## src/rtl/qam16_tx_mapper.sv

```systemverilog
// qam16_tx_mapper: packs a serial bit stream into 4-bit symbols and maps
// them to Gray-coded QAM16 I/Q levels. Each symbol is emitted as one
// non-zero sample followed by SPS-1 zero samples for the shaping filter.
// With DIFF_EN the quadrant is differentially encoded against the last
// transmitted quadrant, which is cleared only by reset.
module qam16_tx_mapper #(
  parameter int SPS     = 8,
  parameter bit DIFF_EN = 1'b1
) (
  input  logic              clk,
  input  logic              rst,
  input  logic              din,
  input  logic              din_vld,
  output logic              din_rdy,
  output logic signed [2:0] di,
  output logic signed [2:0] dq,
  output logic              sym_stb,
  output logic              underflow
);

  localparam int            CW        = (SPS > 1) ? $clog2(SPS) : 1;
  localparam logic [CW-1:0] SCNT_ZERO = {CW{1'b0}};
  localparam logic [CW-1:0] SCNT_ONE  = CW'(1);
  localparam logic [CW-1:0] SCNT_LAST = CW'(SPS - 1);

  typedef enum logic [0:0] {IDLE = 1'b0, RUN = 1'b1} state_t;

  state_t              state_r, state_s;
  logic [CW-1:0]       scnt_r, scnt_s;
  logic [1:0]          bitcnt_r;
  logic [2:0]          shreg_r;
  logic [3:0]          hold_r;
  logic                hold_full_r;
  logic [1:0]          qprev_r;
  logic [1:0]          qt_s;
  logic                xfer_s, last_bit_s, load_s, unf_s;
  logic signed [2:0]   di_s, dq_s;

  // Gray pair to amplitude: 00->-3, 01->-1, 11->+1, 10->+3
  function automatic logic signed [2:0] gray_level(input logic [1:0] g);
    case (g)
      2'b00:   gray_level = 3'sb101;
      2'b01:   gray_level = 3'sb111;
      2'b11:   gray_level = 3'sb001;
      2'b10:   gray_level = 3'sb011;
      default: gray_level = 3'sb000;
    endcase
  endfunction

  // Gray pair to quadrant step: 00->0, 01->1, 11->2, 10->3
  function automatic logic [1:0] gray_quad(input logic [1:0] g);
    case (g)
      2'b00:   gray_quad = 2'd0;
      2'b01:   gray_quad = 2'd1;
      2'b11:   gray_quad = 2'd2;
      2'b10:   gray_quad = 2'd3;
      default: gray_quad = 2'd0;
    endcase
  endfunction

  // Magnitude bit (0 -> 3, 1 -> 1) with sign applied
  function automatic logic signed [2:0] signed_mag(input logic mbit, input logic neg);
    case ({neg, mbit})
      2'b00:   signed_mag = 3'sb011;
      2'b01:   signed_mag = 3'sb001;
      2'b10:   signed_mag = 3'sb101;
      2'b11:   signed_mag = 3'sb111;
      default: signed_mag = 3'sb000;
    endcase
  endfunction

  assign din_rdy    = !((bitcnt_r == 2'd3) && hold_full_r);
  assign xfer_s     = din_vld && din_rdy;
  assign last_bit_s = xfer_s && (bitcnt_r == 2'd3);

  // Symbol-slot sequencing: IDLE waits for a held symbol, RUN paces slots
  always_comb begin
    state_s = state_r;
    scnt_s  = scnt_r;
    load_s  = 1'b0;
    unf_s   = 1'b0;
    case (state_r)
      IDLE: begin
        scnt_s = SCNT_ZERO;
        if (hold_full_r) begin
          state_s = RUN;
        end else begin
          state_s = IDLE;
        end
      end
      RUN: begin
        if (scnt_r == SCNT_LAST) begin
          scnt_s = SCNT_ZERO;
        end else begin
          scnt_s = scnt_r + SCNT_ONE;
        end
        if (scnt_r == SCNT_ZERO) begin
          if (hold_full_r) begin
            load_s = 1'b1;
          end else begin
            unf_s   = 1'b1;
            state_s = IDLE;
            scnt_s  = SCNT_ZERO;
          end
        end else begin
          load_s = 1'b0;
        end
      end
      default: begin
        state_s = IDLE;
        scnt_s  = SCNT_ZERO;
      end
    endcase
  end

  // Map the held symbol to I/Q (differential quadrant or absolute Gray)
  always_comb begin
    qt_s = qprev_r + gray_quad({hold_r[3], hold_r[1]});
    di_s = 3'sb000;
    dq_s = 3'sb000;
    if (DIFF_EN) begin
      // Odd quadrants swap which data bit sets the I and Q magnitudes
      if (qt_s[0]) begin
        di_s = signed_mag(hold_r[0], qt_s[1] ^ qt_s[0]);
        dq_s = signed_mag(hold_r[2], qt_s[1]);
      end else begin
        di_s = signed_mag(hold_r[2], qt_s[1] ^ qt_s[0]);
        dq_s = signed_mag(hold_r[0], qt_s[1]);
      end
    end else begin
      di_s = gray_level(hold_r[3:2]);
      dq_s = gray_level(hold_r[1:0]);
    end
  end

  // Shift incoming bits (b3 first); counter wraps after the 4th bit
  always_ff @(posedge clk or negedge rst) begin
    if (!rst) begin
      bitcnt_r <= 2'd0;
      shreg_r  <= 3'd0;
    end else if (xfer_s) begin
      bitcnt_r <= bitcnt_r + 2'd1;
      shreg_r  <= {shreg_r[1:0], din};
    end
  end

  // Hold register: a completed symbol write wins over a same-cycle load
  always_ff @(posedge clk or negedge rst) begin
    if (!rst) begin
      hold_r      <= 4'd0;
      hold_full_r <= 1'b0;
    end else if (last_bit_s) begin
      hold_r      <= {shreg_r, din};
      hold_full_r <= 1'b1;
    end else if (load_s) begin
      hold_full_r <= 1'b0;
    end
  end

  // FSM state and slot counter
  always_ff @(posedge clk or negedge rst) begin
    if (!rst) begin
      state_r <= IDLE;
      scnt_r  <= SCNT_ZERO;
    end else begin
      state_r <= state_s;
      scnt_r  <= scnt_s;
    end
  end

  // Registered outputs and quadrant memory (survives IDLE)
  always_ff @(posedge clk or negedge rst) begin
    if (!rst) begin
      di        <= 3'sb000;
      dq        <= 3'sb000;
      sym_stb   <= 1'b0;
      underflow <= 1'b0;
      qprev_r   <= 2'd0;
    end else begin
      di        <= load_s ? di_s : 3'sb000;
      dq        <= load_s ? dq_s : 3'sb000;
      sym_stb   <= load_s;
      underflow <= unf_s;
      if (load_s) begin
        qprev_r <= qt_s;
      end
    end
  end

endmodule

```

## config.mk

```make
export PLATFORM = ihp-sg13g2
export DESIGN_NAME = qam16_tx_mapper
export DESIGN_NICKNAME = d
export VERILOG_FILES = /design/src/rtl/qam16_tx_mapper.sv
export SDC_FILE = /design/constraint.sdc
export NUM_CORES = 1
export LEC_CHECK = 0
export ABC_CLOCK_PERIOD_IN_PS = 1250
export BUFFER_PORTS_ARGS = -buffer_cell sg13g2_buf_2
export CAP_MARGIN = 20
export CORE_AREA = 18 18 81 84
export CTS_CLUSTER_SIZE = 7
export DETAILED_ROUTE_END_ITERATION = 16
export DIE_AREA = 0 0 99 102
export SETUP_SLACK_MARGIN = 0.05
export SLEW_MARGIN = 25
export SYNTH_ARGS = -nofsm -noshare
export SYNTH_HDL_FRONTEND = slang
export SYNTH_SLANG_ARGS = --single-unit
```

## constraint.sdc

```tcl
create_clock -name clk -period 1.25 [get_ports clk]
set_clock_uncertainty 0.15 [all_clocks]
set_input_delay 0.125 -clock clk [delete_from_list [all_inputs] [get_ports clk]]
set_output_delay 0.125 -clock clk [all_outputs]
set_load 0.01 [all_outputs]
```

==> results of run 1 <==
registers in the layout, indices dropped and copies added, names as in the netlist:
signal,cells
hold_full_r,1
bitcnt_r,2
underflow,1
dq,3
hold_r,4
shreg_r,3
qprev_r,2
di,2
scnt_r,3
state_r,1
critical path, delay by kind of cell, from the launching register on:
| kind | cells | cell delay, ns |
|---|---|---|
| XOR/XNOR | 2 | 0.34 |
| flip-flops | 1 | 0.21 |
| multiplexers | 2 | 0.34 |
power breakdown:
group | total (mW) | internal, mW | switching [mW]
clock | 0.223 | 0.0846 | 0.138
sequential | 1.48 | 1.35 | 0.128
combinational | 0.736 | 0.446 | 0.290
through the flow:
| step | instances | area (µm²) | hold WS, ns |
|---|---|---|---|
| after floorplan | 72 | 1660 | 0.0720 |
| after global placement | 85 | 1780 | 0.132 |
| after detailed placement | 85 | 1780 | 0.139 |
| after CTS | 94 | 1870 | 0.156 |
| after global routing | 100 | 1910 | 0.175 |
| final | 100 | 1910 | 0.155 |
cell usage in the layout, fill, tap and decap left out, drive strengths merged:
cell,n
a21oi,1
nand2,5
xnor2,4
nand3,2
nor3,3
dfrbpq,22
o21ai,2
buf,27
nand2b,1
and4,1
dlygate4sd3,2
nor2b,1
xor2,4
nor2,6
inv,6
mux2,11
a21o,2
metal layers:
| metal | vias up | wire, µm | track usage [%] |
|---|---|---|---|
| Metal1 | 308 | - | - |
| Metal3 | 2 | 990 | 5.39 |
| Metal2 | 244 | 1120 | 8.27 |
| Metal5 | - | 0 | 0 |
| Metal4 | 0 | 12 | 0 |
worst paths after layout:
kind	cells past startpoint	to	start
max	4	di[1]$_DFF_PN0_	hold_r[3]$_DFFE_PN0P_
min	2	bitcnt_r[1]$_DFFE_PN0P_	bitcnt_r[1]$_DFFE_PN0P_
max reg2reg	4	di[1]$_DFF_PN0_	hold_r[3]$_DFFE_PN0P_
min reg2reg	2	bitcnt_r[1]$_DFFE_PN0P_	bitcnt_r[1]$_DFFE_PN0P_
max in group asynchronous	2	scnt_r[2]$_DFF_PN0_	rst
min in group asynchronous	2	qprev_r[0]$_DFFE_PN0P_	rst
cell families after synthesis:
family / count (synthesis)
flops: 22
simple gates: 19
mux: 11
xor+xnor: 8
buf+inv: 7
compound gates: 5
cell type report:
type	instances	area [µm²]	share of cell area (%)
multi-input combinational	43	541	28.2
timing repair buffer	24	214	11.2
clock buffer	5	45.4	2.37
clock inverter	2	10.9	0.569
sequential	22	1080	56.5
inverter	4	21.8	1.14
timing repair:
action,CTS,global route
hold buffers,2,0
resized for setup,0,2
endpoints found under the setup margin,0,2
setup buffers,0,6
endpoints found under the hold margin,3,0
==> flow_summary.json, run 1 <==
{
  "worst_pin_slew_ns": 0.231,
  "antenna_found_initial": 0,
  "dp_slack_ns": 0.0958,
  "fillCellCount": 233,
  "netlist_top_cells_count": "22 x dfrbpq_1, 9 x mux2_1, 5 x nand2_1, 5 x nor2_1",
  "cts.htree.levels": 2,
  "period_needed_ns": 1.15,
  "hp-class": "reg2reg",
  "finalCritPeriodShare_pct": 91.7,
  "syn_nets": 76,
  "synth_xor_area_share_pct": 6.99,
  "irDropWorstVdd_mv": 11.0,
  "numCtsBuffers": 5,
  "portBuffers": 12,
  "drv_fanout": 0,
  "rows": 17,
  "grt_pass1_wl_mm": 3.58,
  "die_h_um": 102,
  "drc_errors": 0,
  "yosysWarnings": 1,
  "syn_to_final_growth_pct": 15.2,
  "max_cap_viol_count": 0,
  "synthMuxAreaShare_pct": 12.2,
  "place_congestion": 0.470,
  "clkSlewWorstSetupHoldPaths_ns": 0.06,
  "netlist_area_mm2": 0.00166,
  "grt_overflow_total": 0,
  "cp_data_arrival_time_ns": 1.07,
  "criticalPathCategory": "reg2reg",
  "yosys.area_share.simple_pct": 10.2,
  "viasPerCell": 5.54,
  "leakagePower_nw": 140,
  "crit_path_max_incr_delay_ns": 0.21,
  "via_count": 554,
  "synth_top_area_share_pct": 64.8,
  "fin_nets": 104,
  "p_per_area_mw_per_mm2": 1270,
  "cts-root-buf": "buf_2",
  "synth.area.top_cells": "dfrbpq_1 65%, mux2_1 9.8%, xnor2_1 3.5%",
  "syn-instance-count": 72,
  "status": "finished clean",
  "ff2ff_setup_slack_ns": 0.10,
  "start_util_pct": 41.4,
  "drt_iter0_markers": 32,
  "post_drt_wl_per_cell_um": 21.2,
  "clock-sinks": 22,
  "crit_chain": "xor2_1 -> xor2_1 -> mux2_1 -> mux2_1",
  "drive_gt1_share_pct": 23.0,
  "routed_wl_mm": 2.12,
  "io_pins": 13,
  "fmax_mhz": 872,
  "antennaDiodeCount": 0,
  "p_total_mw": 2.44,
  "path_max_fanout": 3,
  "crit_slowest_cell": "dfrbpq_2",
  "tapCellCount": 0,
  "die_x_um": 99,
  "synth_compound_area_share_pct": 3.17,
  "cp.required_ns": 1.17,
  "synth_comb_area_leader": "multiplexers",
  "final_core_util_pct": 47.7,
  "seq_area_frac_synth_pct": 64.8,
  "rsz0062_at_grt": "no",
  "yosysUniqueCellTypes": 19,
  "end_kind": "flop",
  "clockBufferDepth": 2,
  "maxSlewViolCount": 0,
  "die_area_mm2": 0.0101,
  "cts_tree": "built",
  "max_slew_margin_pct": 90.8,
  "ant_nets": 0,
  "cp-start-kind": "flop",
  "dr.pass1.iters": 4,
  "track_usage_pct": 3.35,
  "yosysMostFrequentCell": "dfrbpq_1",
  "grt_pass1_vias": 591,
  "synth_top_cell_by_area": "dfrbpq_1",
  "ys_ff_latch": 22,
  "timing.final.ws_setup_ns": 0.104,
  "core_mm2": 0.00401,
  "finalSetupTns_ns": 0,
  "hpwlAfterDp_mm": 1.56,
  "ys.flop_type": "dfrbpq_1",
  "syn_area_per_cell_um2": 23.1,
  "grt_max_degree": 9,
  "setup_viol": 0,
  "clk_latency_ns": 0.19,
  "hold_viol_final": 0
}
Note: power is estimated with default switching activity, not from simulation.
==> run 2: changes to the inputs <==
CORE_AREA = 20 20 83 86   (was 18 18 81 84)
DIE_AREA = 0 0 103 106   (was 0 0 99 102)
==> flow_summary.json, run 2 (synthesis gave the netlist of run 1 again) <==
{
  "status": "finished clean",
  "cts-root-buf": "buf_2",
  "clockBufferDepth": 2,
  "grt_overflow_total": 0,
  "regMostFlops": "hold_r",
  "drive_gt1_share_pct": 24.2,
  "final_cell_mix": "20 x dfrbpq_1, 17 x buf_2, 9 x mux2_1",
  "crit_buf_inv": 0,
  "path_max_fanout": 3,
  "p_per_area_mw_per_mm2": 1280,
  "via_count": 548,
  "reg2regPathDepth": 4,
  "cp_data_arrival_time_ns": 1.06,
  "period_needed_ns": 1.14,
  "finalCritPeriodShare_pct": 91.1,
  "rows": 16,
  "fin_nets": 103,
  "irDropWorstVdd_mv": 33.6,
  "dr.pass1.iters": 3,
  "ant_nets": 0,
  "drv_fanout": 0,
  "max_cap_viol_count": 0,
  "criticalPathCategory": "reg2reg",
  "clock-sinks": 22,
  "rr_endpoint": "di[1]$_DFF_PN0_",
  "die_area_mm2": 0.0109,
  "maxSlewViolCount": 0,
  "core_mm2": 0.00377,
  "clk_latency_ns": 0.19,
  "clkPwrFrac_pct": 9.0,
  "drc_errors": 0,
  "p_sw_share_pct": 22.9,
  "post_drt_wl_per_cell_um": 22.5,
  "dp_cells": 84,
  "whs_ns": 0.0314,
  "numCtsBuffers": 5,
  "antennaDiodeCount": 0,
  "start_util_pct": 44.0,
  "place_area_mm2": 0.00177,
  "tapCellCount": 0,
  "leakagePower_nw": 125,
  "die_h_um": 106,
  "largest_reg_flops": 4,
  "finalSetupTns_ns": 0,
  "cp-start-kind": "flop",
  "worst_pin_slew_ns": 0.232,
  "hpwlAfterDp_mm": 1.65,
  "p_total_mw": 2.45,
  "clkSlewWorstSetupHoldPaths_ns": 0.06,
  "crit_path_max_incr_delay_ns": 0.21,
  "setup_viol": 0,
  "end_kind": "flop",
  "endpoint": "di[1]$_DFF_PN0_",
  "routed_wl_mm": 2.23,
  "cts.htree.levels": 2,
  "power_switching_mw": 0.559,
  "track_usage_pct": 3.10,
  "grt_max_degree": 9,
  "crit_family": "XOR/XNOR gates",
  "grt_pass1_wl_mm": 3.54,
  "crit_slowest_cell": "dfrbpq_2",
  "fin_cells": 99,
  "internal-power_mw": 1.89,
  "cp.required_ns": 1.18,
  "die_x_um": 103,
  "final_area_mm2": 0.00191,
  "reg2reg_from": "hold_r[1]$_DFFE_PN0P_",
  "hold_viol_final": 0,
  "rsz0062_at_grt": "no",
  "hp-class": "in2async",
  "fillCellCount": 215,
  "antenna_found_initial": 0,
  "io_pins": 13,
  "cts_tree": "built",
  "viasPerCell": 5.54,
  "place_congestion": 0.500,
  "fmax_mhz": 878,
  "cp-startpoint": "hold_r[1]$_DFFE_PN0P_",
  "grt_pass1_vias": 570,
  "syn_to_final_growth_pct": 15.2,
  "ff2ff_setup_slack_ns": 0.11,
  "drt_iter0_markers": 14,
  "portBuffers": 12,
  "pwr-share-seq_pct": 60.4,
  "p_comb_share_pct": 30.6,
  "max_slew_margin_pct": 90.8,
  "crit_chain": "xor2_1 -> xor2_1 -> mux2_1 -> mux2_1",
  "path_depth": 4,
  "final_common_cell": "dfrbpq_1"
}
## run 2: cell count changes in the layout (fill, tap and decap cells not counted)
| cell | before | now |
|---|---|---|
| buf_4 | 0 | 1 |
| buf_1 | 10 | 8 |
## run 2: worst min-delay path by stage
stage,start,end,cells past startpoint
after detailed placement,state_r$_DFF_PN0_,underflow$_DFF_PN0_,2
after global placement,bitcnt_r[1]$_DFFE_PN0P_,bitcnt_r[1]$_DFFE_PN0P_,2
after floorplan,rst,bitcnt_r[0]$_DFFE_PN0P_,0
after CTS,rst,bitcnt_r[1]$_DFFE_PN0P_,1
after global routing,rst,hold_r[3]$_DFFE_PN0P_,1
final,rst,hold_r[3]$_DFFE_PN0P_,1
## run 2: metrics by stage
| step | setup WS [ns] | utilization [%] |
|---|---|---|
| final | 0.111 | 50.7 |
| after global routing | 0.0442 | 50.7 |
| after CTS | 0.0611 | 49.3 |
| after detailed placement | 0.0814 | 46.9 |
| after global placement | 0.122 | 46.9 |
| after floorplan | 0.148 | - |
## run 2: routing by layer
metal	vias to the layer above	global-route usage, %	wire length, µm
Metal2	238	7.72	1180
Metal5	-	0	0
Metal3	2	5.07	1040
Metal4	0	0	7
Metal1	308	-	-
## run 2: layout make-up
cell class / instances / area [µm²] / area share, %
Inverter: 4 / 21.8 / 1.14
Multi-Input combinational cell: 43 / 541 / 28.2
Clock inverter: 2 / 10.9 / 0.569
Sequential cell: 22 / 1080 / 56.5
Timing Repair Buffer: 23 / 214 / 11.2
Clock buffer: 5 / 45.4 / 2.37
## run 2: timing repair
action | 4_1_cts | 5_1_grt
setup endpoints to repair | 0 | 2
gates resized for setup | 0 | 2
setup buffers | 0 | 6
hold buffers | 2 | 0
hold endpoints to repair | 3 | 0
## run 2: power groups by stage
stage / Clock (mW) / Combinational (mW) / Sequential [mW]
4_1_cts: 0.231 / 0.700 / 1.48
5_1_grt: 0.262 / 0.823 / 1.50
6_report: 0.220 / 0.749 / 1.48
3_3_place_gp: 0 / 0.677 / 1.49
2_1_floorplan: 0 / 0.533 / 1.48
3_5_place_dp: 0 / 0.694 / 1.50
==> run 3: changes to the inputs <==
MAX_ROUTING_LAYER = Metal4   (was not set)
==> flow_summary.json, run 3 (synthesis gave the netlist of run 1 again) <==
{
  "period_needed_ns": 1.14,
  "wl_metal2_mm": 1.19,
  "irDropWorstVdd_mv": 33.6,
  "grt_pass1_vias": 572,
  "fin_nets": 103,
  "max_cap_viol_count": 0,
  "place_congestion": 0.616,
  "tapCellCount": 0,
  "end_kind": "flop",
  "dr.pass1.iters": 3,
  "rsz0062_at_grt": "no",
  "die_h_um": 106,
  "finalCritPeriodShare_pct": 91.1,
  "drive_gt1_share_pct": 24.2,
  "p_per_area_mw_per_mm2": 1280,
  "max_slew_margin_pct": 90.7,
  "fmax_mhz": 878,
  "post_drt_wl_per_cell_um": 22.5,
  "top_layer": "Metal4",
  "path_max_fanout": 3,
  "via_count": 543,
  "worst_pin_slew_ns": 0.232,
  "setup_viol": 0,
  "grt_pass1_wl_mm": 3.53,
  "track_usage_pct": 4.34,
  "final_cell_mix": "20 x dfrbpq_1, 17 x buf_2, 9 x mux2_1",
  "clkSlewWorstSetupHoldPaths_ns": 0.06,
  "dr_wl_metal3_mm": 1.03,
  "grt_overflow_total": 0,
  "portBuffers": 12,
  "start_util_pct": 44.0,
  "die_x_um": 103,
  "cp.required_ns": 1.18,
  "numCtsBuffers": 5,
  "clk_latency_ns": 0.19,
  "maxSlewViolCount": 0,
  "clockBufferDepth": 2,
  "cts_tree": "built",
  "drt_iter0_markers": 16,
  "antennaDiodeCount": 0,
  "viasPerCell": 5.48,
  "wl_metal4_um": 7,
  "finalSetupTns_ns": 0,
  "syn_to_final_growth_pct": 15.2,
  "io_pins": 13,
  "ant_nets": 0,
  "regMostFlops": "hold_r",
  "antenna_found_initial": 0,
  "cp-start-kind": "flop",
  "hpwlAfterDp_mm": 1.65,
  "hold_viol_final": 0,
  "final_common_cell": "dfrbpq_1",
  "criticalPathCategory": "reg2reg",
  "cts.htree.levels": 2,
  "leakagePower_nw": 125,
  "p_total_mw": 2.45,
  "clock-sinks": 22,
  "routed_wl_mm": 2.23,
  "die_area_mm2": 0.0109,
  "status": "finished clean",
  "grt_max_degree": 9,
  "cts-root-buf": "buf_2",
  "rows": 16,
  "core_mm2": 0.00377,
  "drc_errors": 0,
  "cp_data_arrival_time_ns": 1.07,
  "largest_reg_flops": 4,
  "hp-class": "in2async",
  "drv_fanout": 0
}
==> run 3: critical path, stage by stage, from the launching register on <==
cell and delay (ns):
dfrbpq_2 0.21, xor2_1 0.14, xor2_1 0.20, mux2_1 0.20, mux2_1 0.13
==> run 3: timing repair <==
action | in CTS | in global routing
endpoints found under the setup margin | 0 | 2
hold buffers | 2 | 0
hold endpoints to repair | 3 | 0
setup buffers | 0 | 6
gates resized for setup | 0 | 2
==> run 3: stage by stage <==
stage | hold WS (ns) | cell area [µm²] | setup WS (ns) | std cells | utilization, %
after floorplan | 0.0720 | 1660 | 0.148 | 72 | -
after global placement | 0.128 | 1770 | 0.122 | 84 | 46.9
after detailed placement | 0.145 | 1770 | 0.0814 | 84 | 46.9
after CTS | 0.0260 | 1860 | 0.0611 | 93 | 49.3
after global routing | 0.0172 | 1910 | 0.0442 | 99 | 50.7
final | 0.0265 | 1910 | 0.111 | 99 | 50.7
==> run 3: area by class of cell <==
| class | count | area [µm²] |
|---|---|---|
| clock buffer | 5 | 45.4 |
| clock inverter | 2 | 10.9 |
| fill | 215 | 1860 |
| inverter | 4 | 21.8 |
| multi-input combinational | 43 | 541 |
| sequential | 22 | 1080 |
| timing repair buffer | 23 | 214 |
==> run 3: path summary, 6_finish.rpt <==
check / from / end / slack (ns) / depth (start not counted)
max: hold_r[1]$_DFFE_PN0P_ / di[1]$_DFF_PN0_ / 0.11 / 4
min in group clk: shreg_r[1]$_DFFE_PN0P_ / hold_r[2]$_DFFE_PN0P_ / 0.16 / 2
max in group asynchronous: rst / scnt_r[2]$_DFF_PN0_ / 0.62 / 2
min reg2reg: shreg_r[1]$_DFFE_PN0P_ / hold_r[2]$_DFFE_PN0P_ / 0.16 / 2
max reg2reg: hold_r[1]$_DFFE_PN0P_ / di[1]$_DFF_PN0_ / 0.11 / 4
min: rst / hold_r[3]$_DFFE_PN0P_ / 0.03 / 1
==> run 3: report_power, final <==
part	switching (mW)	total, mW	internal [mW]
Combinational	0.299	0.747	0.448
Clock	0.137	0.221	0.0845
Sequential	0.123	1.48	1.35
==> run 3: per-layer routing <==
metal	up-vias	global-route usage, %
Metal5	-	-
Metal4	0	0
Metal3	2	5.07
Metal2	233	7.68
Metal1	308	-
